$ cat src/rtl/cpu_pkg.sv
// Shared core definitions: bus width codes, reset PC, prefetch state encoding
// and the fetch-entry record passed from the prefetcher to decode.
package cpu_pkg;

    localparam logic [1:0] MW_BYTE = 2'h0;
    localparam logic [1:0] MW_HALF = 2'h1;
    localparam logic [1:0] MW_WORD = 2'h2;

    localparam logic [31:0] RESET_PC_DEFAULT = 32'h0800_0000;

    typedef enum logic [1:0] {
        S_IDLE    = 2'd0,
        S_REQ     = 2'd1,
        S_DISCARD = 2'd2
    } pf_state_e;

    // pc is held at full 32 bits; narrower address widths are zero-extended.
    typedef struct packed {
        logic [31:0] pc;
        logic [31:0] data;
        logic        thumb;
    } fetch_entry_t;

endpackage

$ cat src/rtl/prefetch_fifo.sv
// Synchronous DEPTH-entry FIFO of fetch entries with clear, occupancy count
// and wrap-around pointers. DEPTH must be a power of two.
module prefetch_fifo
    import cpu_pkg::*;
#(
    parameter int unsigned DEPTH = 4,
    localparam int unsigned PTR_W = $clog2(DEPTH),
    localparam int unsigned CNT_W = $clog2(DEPTH) + 1
) (
    input  logic             clk,
    input  logic             rstn,
    input  logic             i_clear,
    input  logic             i_push,
    input  fetch_entry_t     i_push_entry,
    input  logic             i_pop,
    output fetch_entry_t     o_head,
    output logic [CNT_W-1:0] o_count
);

    fetch_entry_t     r_mem [DEPTH];
    logic [PTR_W-1:0] r_wr_ptr;
    logic [PTR_W-1:0] r_rd_ptr;
    logic [CNT_W-1:0] r_count;
    logic             w_push;
    logic             w_pop;

    assign w_push = i_push & ~i_clear;
    assign w_pop  = i_pop & ~i_clear & (r_count != '0);

    always_ff @(posedge clk) begin
        if (w_push) begin
            r_mem[r_wr_ptr] <= i_push_entry;
        end
    end

    always_ff @(posedge clk or negedge rstn) begin
        if (!rstn) begin
            r_wr_ptr <= '0;
            r_rd_ptr <= '0;
            r_count  <= '0;
        end else if (i_clear) begin
            r_wr_ptr <= '0;
            r_rd_ptr <= '0;
            r_count  <= '0;
        end else begin
            if (w_push) begin
                r_wr_ptr <= r_wr_ptr + PTR_W'(1);
            end
            if (w_pop) begin
                r_rd_ptr <= r_rd_ptr + PTR_W'(1);
            end
            case ({w_push, w_pop})
                2'b10:   r_count <= r_count + CNT_W'(1);
                2'b01:   r_count <= r_count - CNT_W'(1);
                default: r_count <= r_count;
            endcase
        end
    end

    assign o_head  = r_mem[r_rd_ptr];
    assign o_count = r_count;

endmodule

$ cat src/rtl/cpu_prefetch_unit.sv
// Instruction prefetch front end: streams ARM words or Thumb halfwords into a FIFO for decode.
// Define PREFETCH_STATS_EN to build the fetch/discard counters; otherwise both ports read 0.
module cpu_prefetch_unit
    import cpu_pkg::*;
#(
    parameter int unsigned       DEPTH    = 4,
    parameter int unsigned       ADDR_W   = 32,
    parameter logic [ADDR_W-1:0] RESET_PC = RESET_PC_DEFAULT[ADDR_W-1:0]
) (
    input  logic              clk,
    input  logic              rstn,
    input  logic              flush,
    input  logic [ADDR_W-1:0] flush_pc,
    input  logic              flush_thumb,
    output logic              instr_valid,
    output logic [31:0]       instr_data,
    output logic [ADDR_W-1:0] instr_pc,
    output logic              instr_thumb,
    input  logic              instr_ready,
    output logic [ADDR_W-1:0] mem_addr,
    output logic [1:0]        mem_width,
    output logic              mem_read,
    input  logic [31:0]       mem_rdata,
    input  logic              mem_ok,
    output logic [31:0]       fetch_cnt,
    output logic [31:0]       discard_cnt
);

    localparam int unsigned      CNT_W   = $clog2(DEPTH) + 1;
    localparam logic [CNT_W-1:0] DEPTH_C = CNT_W'(DEPTH);

    pf_state_e         r_state;
    pf_state_e         w_state_next;
    logic [ADDR_W-1:0] r_fpc;
    logic [ADDR_W-1:0] w_fpc_next;
    logic              r_t_mode;
    logic [ADDR_W-1:0] r_old_addr;
    logic              r_old_thumb;
    logic [ADDR_W-1:0] w_flush_fpc;
    logic [CNT_W-1:0]  w_count;
    logic              w_push;
    logic              w_pop;
    logic              w_bus_thumb;
    fetch_entry_t      w_push_entry;
    fetch_entry_t      w_head;

    assign w_flush_fpc = flush_thumb ? {flush_pc[ADDR_W-1:1], 1'b0}
                                     : {flush_pc[ADDR_W-1:2], 2'b00};

    assign instr_valid = (w_count != '0);
    assign w_pop       = instr_valid & instr_ready & ~flush;

    always_comb begin
        w_state_next = r_state;
        w_fpc_next   = r_fpc;
        w_push       = 1'b0;
        case (r_state)
            S_IDLE: begin
                if (w_count < DEPTH_C) begin
                    w_state_next = S_REQ;
                end
            end
            S_REQ: begin
                if (mem_ok && !flush) begin
                    w_push     = 1'b1;
                    w_fpc_next = r_fpc + (r_t_mode ? ADDR_W'(2) : ADDR_W'(4));
                    if ((w_count + CNT_W'(1) - CNT_W'(w_pop)) < DEPTH_C) begin
                        w_state_next = S_REQ;
                    end else begin
                        w_state_next = S_IDLE;
                    end
                end
            end
            S_DISCARD: begin
                if (mem_ok) begin
                    w_state_next = S_REQ;
                end
            end
            default: w_state_next = S_IDLE;
        endcase
        // Bus requests are never withdrawn: an unfinished one must be drained in S_DISCARD.
        if (flush) begin
            w_fpc_next = w_flush_fpc;
            if (r_state != S_IDLE && !mem_ok) begin
                w_state_next = S_DISCARD;
            end else begin
                w_state_next = S_REQ;
            end
        end
    end

    always_ff @(posedge clk or negedge rstn) begin
        if (!rstn) begin
            r_state     <= S_IDLE;
            r_fpc       <= RESET_PC;
            r_t_mode    <= 1'b0;
            r_old_addr  <= RESET_PC;
            r_old_thumb <= 1'b0;
        end else begin
            r_state <= w_state_next;
            r_fpc   <= w_fpc_next;
            if (flush) begin
                r_t_mode <= flush_thumb;
            end
            if (flush && r_state == S_REQ && !mem_ok) begin
                r_old_addr  <= r_fpc;
                r_old_thumb <= r_t_mode;
            end
        end
    end

    assign w_bus_thumb = (r_state == S_DISCARD) ? r_old_thumb : r_t_mode;
    assign mem_read    = (r_state != S_IDLE);
    assign mem_addr    = (r_state == S_DISCARD) ? r_old_addr : r_fpc;
    assign mem_width   = w_bus_thumb ? MW_HALF : MW_WORD;

    always_comb begin
        w_push_entry       = '0;
        w_push_entry.pc    = 32'(r_fpc);
        w_push_entry.data  = r_t_mode ? {16'h0000, mem_rdata[15:0]} : mem_rdata;
        w_push_entry.thumb = r_t_mode;
    end

    prefetch_fifo #(
        .DEPTH (DEPTH)
    ) u_fifo (
        .clk          (clk),
        .rstn         (rstn),
        .i_clear      (flush),
        .i_push       (w_push),
        .i_push_entry (w_push_entry),
        .i_pop        (w_pop),
        .o_head       (w_head),
        .o_count      (w_count)
    );

    assign instr_data  = w_head.data;
    assign instr_pc    = w_head.pc[ADDR_W-1:0];
    assign instr_thumb = w_head.thumb;

`ifdef PREFETCH_STATS_EN
    logic [31:0] r_fetch_cnt;
    logic [31:0] r_discard_cnt;
    logic        w_discard;

    assign w_discard = mem_ok && ((r_state == S_DISCARD) || (r_state == S_REQ && flush));

    always_ff @(posedge clk or negedge rstn) begin
        if (!rstn) begin
            r_fetch_cnt   <= 32'h0;
            r_discard_cnt <= 32'h0;
        end else begin
            if (w_push) begin
                r_fetch_cnt <= r_fetch_cnt + 32'h1;
            end
            if (w_discard) begin
                r_discard_cnt <= r_discard_cnt + 32'h1;
            end
        end
    end

    assign fetch_cnt   = r_fetch_cnt;
    assign discard_cnt = r_discard_cnt;
`else
    assign fetch_cnt   = 32'h0;
    assign discard_cnt = 32'h0;
`endif

endmodule

$ cat config.mk
export PLATFORM = asap7
export DESIGN_NAME = cpu_prefetch_unit
export DESIGN_NICKNAME = d
export VERILOG_FILES = /design/src/rtl/cpu_pkg.sv /design/src/rtl/prefetch_fifo.sv /design/src/rtl/cpu_prefetch_unit.sv
export SDC_FILE = /design/constraint.sdc
export NUM_CORES = 1
export LEC_CHECK = 0
export CORE_ASPECT_RATIO = 0.7
export CORE_UTILIZATION = 35
export CORNER = BC
export DETAILED_ROUTE_END_ITERATION = 6
export DONT_BUFFER_PORTS = 1
export PLACE_DENSITY = 0.62
export SLEW_MARGIN = 20
export SYNTH_ARGS = -nofsm -noshare
export SYNTH_HDL_FRONTEND = slang
export SYNTH_HIERARCHICAL = 1
export SYNTH_MINIMUM_KEEP_SIZE = 0
export SYNTH_SLANG_ARGS = --single-unit
export TNS_END_PERCENT = 5
$ cat constraint.sdc
# times in ps, capacitances in fF
create_clock -name clk -period 460 [get_ports clk]
set_clock_uncertainty 20 [all_clocks]
set_input_delay 92 -clock clk [delete_from_list [all_inputs] [get_ports clk]]
set_output_delay 92 -clock clk [all_outputs]
set_load 0.5 [all_outputs]
==> impl_results.md, run 1 <==
* Initial Utilization at 0.354
* Adder-cell share of the synthesized area at 0.000833
* Status: complete, no violations
* Leading cell type in the layout, fill and taps excluded: NOR2x1
* MaxCap Viol Count at 0
* Most frequent cells in the layout: NOR2x1 (269), DFFHQNx1 (260), AO21x1 (238), AO21x2 (121), INVx1 (114)
* Reg2Reg Depth at 6
* WHS Endpoint: u_fifo/r_mem[0][6]$_DFFE_PP_
* Synth-to-Final Area Change at 3.69%
* Sequential area share after synthesis at 0.423
* Clk buf depth at 3
* CTS tree: built
* Drt drc at 0
* Family with the most delay on the worst path: buffers and inverters
* Data required, critical path at 348 ps
* Clk sink count at 333
* Crit path capture type: primary output
* First-pass GRT wire length at around 8000 um
* Core area at approximately 690 um^2
* Via count at 15,765
* Total Negative Setup Slacks at 0 ps
* Antenna Nets Post-Route at 0
* Crit-path cells: BUFx6f -> BUFx16f -> BUFx16f -> NAND2x1 -> OA211x2 -> AO21x1
* Critical path data arrival time at 305 ps
* IO Port Bufs at 0
* H-tree depth at 1
* Slew @ Worst Pin at 185 ps
* Post-synthesis xor/xnor area fraction at 0.0114
* Full die area at approximately 800 um^2
* CTS resizes at 0
* All-layer global routing usage at 0.0790
* Share of layout cells above drive strength 1 at 0.251
* Routed length per placed instance at between 2 and 3 um
* Final setup viols at 0
* Complex-gate fraction of the synthesized area at 0.251
* Fraction of registers with async set/reset at 0.219
* Mean post-synth cell area at 0.131 um^2
* Worst reg2reg path startpoint: r_state[1]$_DFFE_PN0P_
* Final hold violations at 0
* Die Height at 24.1 um
* Clock root cell: BUFx8
* Worst hold slack at between 4 and 5 ps
* Hold WC Path Type: in2reg
* Die Width at 33.6 um
* DP HPWL at around 3600 um
* Period utilization at 0.907
* Cells after synthesis at 1,865
* Simple-Gate Fraction of Synth Area at 0.217
* Nets at 1,956
* Largest net degree at the start of global routing at 136
* Largest family of logic cells by synthesized area: compound AO/OA/AOI/OAI gates
* IR drop worst, VDD at 4060 uV
* Most common cell on crit path: BUFx16f
* Reg-to-reg endpoint: u_fifo/r_mem[0][63]$_DFFE_PP_
* Hold Path Depth at 1
* Synth warnings at 33
* Fmax at ~2400 MHz
* Clk Latency, worst-skew pair at 70 ps
* Static leakage at 153 nW
* Clock transition at path regs at 17 ps
* ANT cells at 0
* Startpoint types: register
* DRT Pass-1 Iters at 4
* Hold path start: mem_rdata[5]
* Vias in the first global route at roughly 14,000
* # IOs at 235
* Buf/Inv on CP at 3
* Slew headroom at 0.422
* Post-Syn Area at 245 um^2
* Power Density at 12,700 nW/um^2
* Cts bufs inserted at 19
* Worst R2R Setup Slack at 121 ps
* Dominant synthesized flop cell: DFFHQNx1
* Fillers at 3,154
* CP Class: reg2out
* Crit-path max FO at 76
* Drt via density at roughly 7.5
* Synth Register Bits at 333
* Initial DRC Count at 315
* CP max stage delay at 56 ps
* Wirelength, routed at ~5500 um
* Min cycle time layout at 417 ps
* # rows at 81
* Slowest cell on crit path: DFFASRHQNx1
* Slew Viols, Final at 0
* Unrepaired setup endpoints after global routing: false
* Final RePlAce weighted congestion at approximately 0.54
* Post-CTS Setup Repair Bufs at 0
* Overflow after GRT at 0
* Synth unique cells at 43
* Hold_buf cts at 26
-- per-layer routing --
layer	routed length, um	up-vias	global-route usage
M1	-	6023	-
M2	2160	8643	0.186
M3	2470	877	0.149
M4	637	222	0.0363
M5	223	0	0.0168
M6	0	0	0
M7	0	-	0
-- sequential cells by signal (all words and copies together) (netlist names) --
register         count
r_fpc               31
r_old_addr          31
r_old_thumb          1
r_state              2
r_t_mode             1
u_fifo/o_count       3
u_fifo/r_mem       260
u_fifo/r_rd_ptr      2
u_fifo/r_wr_ptr      2
-- metrics by stage --
step / instances / util / setup slack (ps) / cell area, um^2 / power, mW
finish: 2101 / 0.368 / 43.0 / 254 / 3.23
global route: 2101 / 0.368 / 34.8 / 254 / 3.33
floorplan: 2004 / - / 98.7 / 251 / 2.29
CTS: 2090 / 0.365 / 59.5 / 252 / 3.25
global placement: 2030 / 0.350 / 95.0 / 242 / 2.34
detailed placement: 2030 / 0.350 / 93.9 / 242 / 2.35
-- worst reg2reg max path, stage delays in order, from the launching register on --
cell and delay [ps]:
DFFASRHQNx1 63, AND3x1 48, AND2x2 40, AND4x2 66, BUFx6f 48, NOR2x1 31
AO21x2 20
-- synthesized netlist by cell type (10+ instances only) --
cell         count  area (um^2)
XNOR2x2         13         2.08
DFFASRHQNx1     73         27.7
NAND2x1        104         9.10
AOI21x1         34         3.97
OA211x2         67         7.81
OR2x2           72         6.30
BUFx12f         15         3.94
NOR2x1         269         23.5
OR3x1           25         2.19
AND2x2          43         3.76
BUFx3           41         3.59
AO21x2         121         12.3
OR4x1           23         2.35
AO31x2          10         2.33
AO21x1         238         20.8
AND3x1          40         3.50
OAI21x1         71         8.28
OA21x2          37         3.78
BUFx2          146         10.6
DFFHQNx1       260         75.8
INVx1          116         5.07
-- worst max path at each step --
| stage | from | end | slack, ps | cells past startpoint |
|---|---|---|---|---|
| final | u_fifo/r_rd_ptr[0]$_DFFE_PN0P_ | instr_data[25] | 43 | 6 |
| after global routing | u_fifo/r_rd_ptr[0]$_DFFE_PN0P_ | instr_data[25] | 35 | 6 |
| after CTS | r_state[0]$_DFFE_PN0P_ | mem_width[0] | 59 | 5 |
| after detailed placement | flush | u_fifo/r_mem[0][59]$_DFFE_PP_ | 94 | 7 |
| after global placement | flush | u_fifo/r_mem[0][59]$_DFFE_PP_ | 95 | 7 |
| after floorplan | flush | u_fifo/o_count[2]$_DFFE_PN0P_ | 99 | 12 |
-- logic make-up after synthesis --
family / after synthesis
AOI/OAI and AO/OA: 592
adders and majority gates: 1
buffers and inverters: 322
and+or+nand+nor: 597
DFF: 333
xor gates and xnor gates: 17
other: 3
-- final cells by class --
cell class	count	area, um^2	share of cell area
multi-input combinational	1207	118	0.463
sequential	333	103	0.408
clock buffer	24	7.32	0.0288
timing repair buffer	64	6.81	0.0268
tie	142	6.21	0.0245
tap	203	5.92	0.0233
inverter	118	5.25	0.0207
clock inverter	10	1.25	0.00494
-- where the power goes --
part	total (mW)	switching (mW)	internal (mW)	leakage, nW
Combinational	0.711	0.294	0.417	100
Clock	0.898	0.425	0.474	8.25
Sequential	1.62	0.190	1.43	44.2
Total	3.23	0.909	2.32	153
Note: power is estimated with default switching activity, not from simulation.
==> run 2, diff against run 1 <==
Settings changed: ABC_AREA set to 1, CORE_UTILIZATION 35 to 28, PLACE_DENSITY 0.62 to 0.55.
==> impl_results.md, run 2 <==
* Fillers at 3,724
* Dominant synthesized flop cell: DFFHQNx1
* Most common cell in the synthesized netlist: AO21x1
* Synth unique cells at around 40
* # rows at 90
* Period utilization at 0.880
* Clock Power Share at 0.252
* Fmax at between 2000 and 2500 MHz
* Adder-cell share of the synthesized area at 0.000846
* Clock root cell: BUFx8
* Min cycle time layout at 405 ps
* Cts bufs inserted at 18
* Routed length per placed instance at between 2 and 3 um
* Post-layout util at 0.297
* Drt drc at 0
* CTS tree: built
* Largest regs: u_fifo/r_mem: 260 flops, r_fpc: 31 flops, r_old_addr: 31 flops
* Cell accounting for the most synthesized area: DFFHQNx1
* Critical path data arrival time at 293 ps
* Synth top area share at 0.314
* Initial DRC Count at 212
* Crit-path max FO at 36
* Cells after synthesis at 1,842
* Overflow after GRT at 0
* All-layer global routing usage at 0.0670
* Worst Setup SP: r_state[1]$_DFFE_PN0P_
* Final Non-Filler Cells at 2,134
* Hold path start: mem_rdata[3]
* Max reg flops at 260
* Sw Share at 0.286
* Status: complete, no violations
* Slew Viols, Final at 0
* Fraction of registers with async set/reset at 0.219
* Post-synthesis xor/xnor area fraction at 0.00997
* Mean post-synth cell area at 0.131 um^2
* Synth Register Bits at 333
* First-pass GRT wire length at 8390 um
* Post-Syn Area at approximately 240 um^2
* Power Density at 13,900 nW/um^2
* Share of layout cells above drive strength 1 at 0.225
* Die Height at between 20 and 30 um
* Sequential area share after synthesis at 0.429
* Nets at 1,967
* Flop pwr share at 0.482
* Clk sink count at between 300 and 400
* Simple-Gate Fraction of Synth Area at 0.207
* Final RePlAce weighted congestion at 0.545
* Commonest cells post-synth: AO21x1 (383), NAND2x1 (335), DFFHQNx1 (260), OA21x2 (234), NOR2x1 (152)
* DP HPWL at 3820 um
* Top reg by flops: u_fifo/r_mem
* Comb pwr share at 0.266
* Startpoint types: register
* Final hold violations at 0
* Final setup viols at 0
* Crit path capture type: primary output
* Via count at 15,873
* Clk Latency, worst-skew pair at 76 ps
* Internal Pwr Total at 2.52 mW
* Worst reg2reg path startpoint: r_state[0]$_DFFE_PN0P_
* CP Class: reg2out
* Worst hold slack at 5.73 ps
* Antenna Nets Post-Route at 0
* Die Width at around 37 um
* Final non-filler cell area at 253 um^2
* Worst slack, placed at 83.4 ps
* H-tree depth at 1
* Hold WC Path Type: in2reg
* Full die area at 985 um^2
* Most frequent cells in the layout: AO21x1 (383), NAND2x1 (334), DFFHQNx1 (260), OA21x2 (234), NOR2x1 (152)
* Wirelength, routed at 5670 um
* Net Sw Power at 1.01 mW
* Setup ws final at 55.3 ps
* Complex-gate fraction of the synthesized area at 0.271
* IR drop worst, VDD at 3520 uV
* Data required, critical path at 348 ps
* DP Cell Count at 2,061
* Largest net degree at the start of global routing at 133
* Synth warnings at 33
* DRT Pass-1 Iters at 4
* Initial Utilization at 0.283
* Post-CTS Setup Repair Bufs at 0
* ANT cells at 0
* Synth-to-Final Area Change at 5.02%
* Drt via density at ~7.4
* Total Negative Setup Slacks at 0 ps
* Placed cell areas at 242 um^2
* Synth area leaders: DFFHQNx1 (31%), AO21x1 (14%), NAND2x1 (12%)
* Area of the multi-input gates at 118 um^2
* Sequential cell area at 103 um^2
* Largest family of logic cells by synthesized area: compound AO/OA/AOI/OAI gates
* Slew headroom at 0.357
* MaxCap Viol Count at 0
* Slew @ Worst Pin at between 200 and 250 ps
* Clk buf depth at 3
* # IOs at approximately 240
* Static leakage at 151 nW
* Vias in the first global route at 14,361
* Clock transition at path regs at around 19 ps
* Final Power at about 3.5 mW
* Leading cell type in the layout, fill and taps excluded: AO21x1
* Unrepaired setup endpoints after global routing: false
* Core area at 852 um^2
* IO Port Bufs at 0
==> run 2: cell count changes in the layout (fill, tap and decap cells not counted), moves of 61 or more <==
cell,previous run,this run
NOR2x1,269,152
OR2x2,72,1
AO21x2,121,1
OA211x2,67,2
INVx1,114,53
NAND2x1,104,334
OA21x2,37,234
AO21x1,238,383
==> run 2: layout make-up <==
type,count,area share
Tap cell,226,0.0260
Multi-Input combinational cell,1250,0.466
Timing Repair Buffer,89,0.0309
Clock buffer,29,0.0306
Tie cell,142,0.0245
Clock inverter,3,0.00224
Sequential cell,333,0.409
Inverter,62,0.0115
==> run 2: kinds of logic (layout without fill, tap and decap cells) <==
group | Yosys count | after routing
AOI/OAI and AO/OA | 681 | 681
and+or+nand+nor | 553 | 553
DFF | 333 | 333
buffers and inverters | 256 | 183
xor gates and xnor gates | 15 | 15
other | 3 | 142
adders and majority gates | 1 | 1
==> run 2: power groups by stage <==
stage,sequential (mW),combinational [mW],clock [mW]
5_1_grt,1.71,0.994,0.931
6_report,1.70,0.938,0.887
3_5_place_dp,1.73,0.928,0
3_3_place_gp,1.73,0.922,0
2_1_floorplan,1.71,0.851,0
4_1_cts,1.70,0.948,0.903
==> run 2: path summary, 6_finish.rpt <==
check,to,slack [ps],cells past startpoint
worst max-delay path,mem_width[0],55,6
worst min-delay path,u_fifo/r_mem[3][4]$_DFFE_PP_,6,1
worst max register to register,u_fifo/r_mem[2][32]$_DFFE_PP_,112,8
worst min register to register,u_fifo/r_mem[3][36]$_DFFE_PP_,25,2
max in group asynchronous,r_old_addr[27]$_DFFE_PN1P_,335,2
min in group asynchronous,r_fpc[2]$_DFFE_PN0P_,13,2
==> run 2: worst max-delay path: stages, from the launching register on <==
cell and delay (ps):
DFFASRHQNx1 51, INVx1 20, NAND2x2 57, BUFx3 40
NAND2x1 9, OA21x2 15, INVx1 6
==> run 2: per-layer routing <==
layer | routed length (um) | GRT usage
M3 | 2470 | 0.123
M2 | 2510 | 0.171
M6 | 0 | 0
M7 | 0 | 0
M4 | 494 | 0.0216
M5 | 195 | 0.0127
==> run 2: repair_timing <==
action	in CTS	in global routing
hold buffers	36	5
endpoints found under the setup margin	0	0
hold endpoints to repair	132	13
==> run 3, diff against run 2 <==
Settings changed: CORE_UTILIZATION 28 to 25, PLACE_DENSITY 0.55 to 0.52.
==> impl_results.md, run 3 (synthesis results as in run 2) <==
* Status: complete, no violations
* Die Height at 28.0 um
* Clk buf depth at 3
* Cts bufs inserted at 19
* Clock root cell: BUFx8
* Crit-path max FO at 74
* Drt drc at 0
* Vias in the first global route at 14,390
* Hold_buf cts at 36
* # IOs at 235
* Final setup viols at 0
* Full die area at 1090 um^2
* Busiest grt layer: M2
* Clk Latency, worst-skew pair at 72 ps
* Initial DRC Count at 283
* Largest regs: u_fifo/r_mem: 260 flops, r_fpc: 31 flops, r_old_addr: 31 flops
* Clock transition at path regs at 16 ps
* Min cycle time layout at about 430 ps
* MaxCap Viol Count at 0
* Synth-to-Final Area Change at 4.88%
* Post-layout util at 0.266
* Data required, critical path at 348 ps
* M2 Resource Use GR at 0.153
* Final Power at ~3.5 mW
* Top reg by flops: u_fifo/r_mem
* Crit path capture type: primary output
* Final Non-Filler Cells at 2,142
* GR Util M3 at 0.115
* # rows at 95
* All-layer global routing usage at 0.0620
* Slew Viols, Final at 0
* DP Cell Count at 2,071
* Routed length per placed instance at 2.74 um
* IR drop worst, VDD at 4630 uV
* Slew headroom at 0.384
* Share of layout cells above drive strength 1 at 0.224
* Worst slack, placed at approximately 94 ps
* GR M4 Demand/Resource at 0.0240
* Antenna Nets Post-Route at 0
* Period utilization at 0.939
* DP HPWL at 3930 um
* Final hold violations at 0
* Worst hold slack at between 7 and 8 ps
* Worst reg2reg path startpoint: r_state[0]$_DFFE_PN0P_
* Slew @ Worst Pin at 197 ps
* Core area at around 950 um^2
* Post-CTS Setup Repair Bufs at 0
* Most frequent cells in the layout: AO21x1 (383), NAND2x1 (334), DFFHQNx1 (260), OA21x2 (234), NOR2x1 (152)
* Static leakage at 150 nW
* Leading cell type in the layout, fill and taps excluded: AO21x1
* Nets at 1,963
* Drt via density at between 7 and 8
* Placed cell areas at approximately 240 um^2
* Via count at about 16,000
* First-pass GRT wire length at 8560 um
* Clk sink count at 333
* Total Negative Setup Slacks at 0 ps
* Overflow after GRT at 0
* Largest net degree at the start of global routing at 133
* Worst Setup SP: u_fifo/r_rd_ptr[0]$_DFFE_PN0P_
* H-tree depth at 1
* Initial Utilization at 0.254
* Final non-filler cell area at 253 um^2
* Critical path data arrival time at between 300 and 400 ps
* Fmax at about 2300 MHz
* Die Width at roughly 39 um
* Final RePlAce weighted congestion at between 0.5 and 0.6
* DRT Pass-1 Iters at 4
* Hold WC Path Type: in2async
* Power Density at 13,700 nW/um^2
* CP Class: reg2out
* Max reg flops at 260
* ANT cells at 0
* Unrepaired setup endpoints after global routing: false
* Wirelength, routed at roughly 5900 um
* IO Port Bufs at 0
* CTS tree: built
* Startpoint types: register
* Setup ws final at 28.0 ps
## run 3: layout make-up
class / instances / area [um^2]
clock buffers: 25 / 6.66
clock inverters: 8 / 1.01
fillers: 4056 / 697
inverters: 62 / 2.90
multi-input cells: 1250 / 118
flip-flops and latches: 333 / 103
well taps: 238 / 6.94
tie cells: 142 / 6.21
repair buffers: 84 / 7.79
## run 3: where the power goes
group / internal [mW] / switching [mW]
sequential: 1.50 / 0.197
combinational: 0.535 / 0.407
clock: 0.419 / 0.413
## run 3: worst paths after layout
| path | end | slack [ps] | cells after the start |
|---|---|---|---|
| setup / recovery | instr_data[19] | 28 | 5 |
| hold / removal | r_fpc[7]$_DFFE_PN0P_ | 8 | 1 |
| setup reg to reg | u_fifo/r_mem[1][18]$_DFFE_PP_ | 108 | 9 |
| hold reg to reg | u_fifo/r_mem[0][26]$_DFFE_PP_ | 25 | 2 |
| max in group asynchronous | r_old_addr[27]$_DFFE_PN1P_ | 355 | 1 |
| min in group clk | r_t_mode$_DFFE_PN0P_ | 10 | 2 |
## run 3: metal layers
layer / vias up / wire (um)
M3: 783 / 2600
M4: 188 / 520
M7: - / 0
M5: 0 / 193
M1: 5974 / -
M6: 0 / 0
M2: 8904 / 2560
## run 3: critical path: stages, from the launching register on
cell and delay, ps:
DFFASRHQNx1 51, BUFx6f 31, BUFx16f 31, AO21x1 41
AO21x1 17, NAND2x1 13
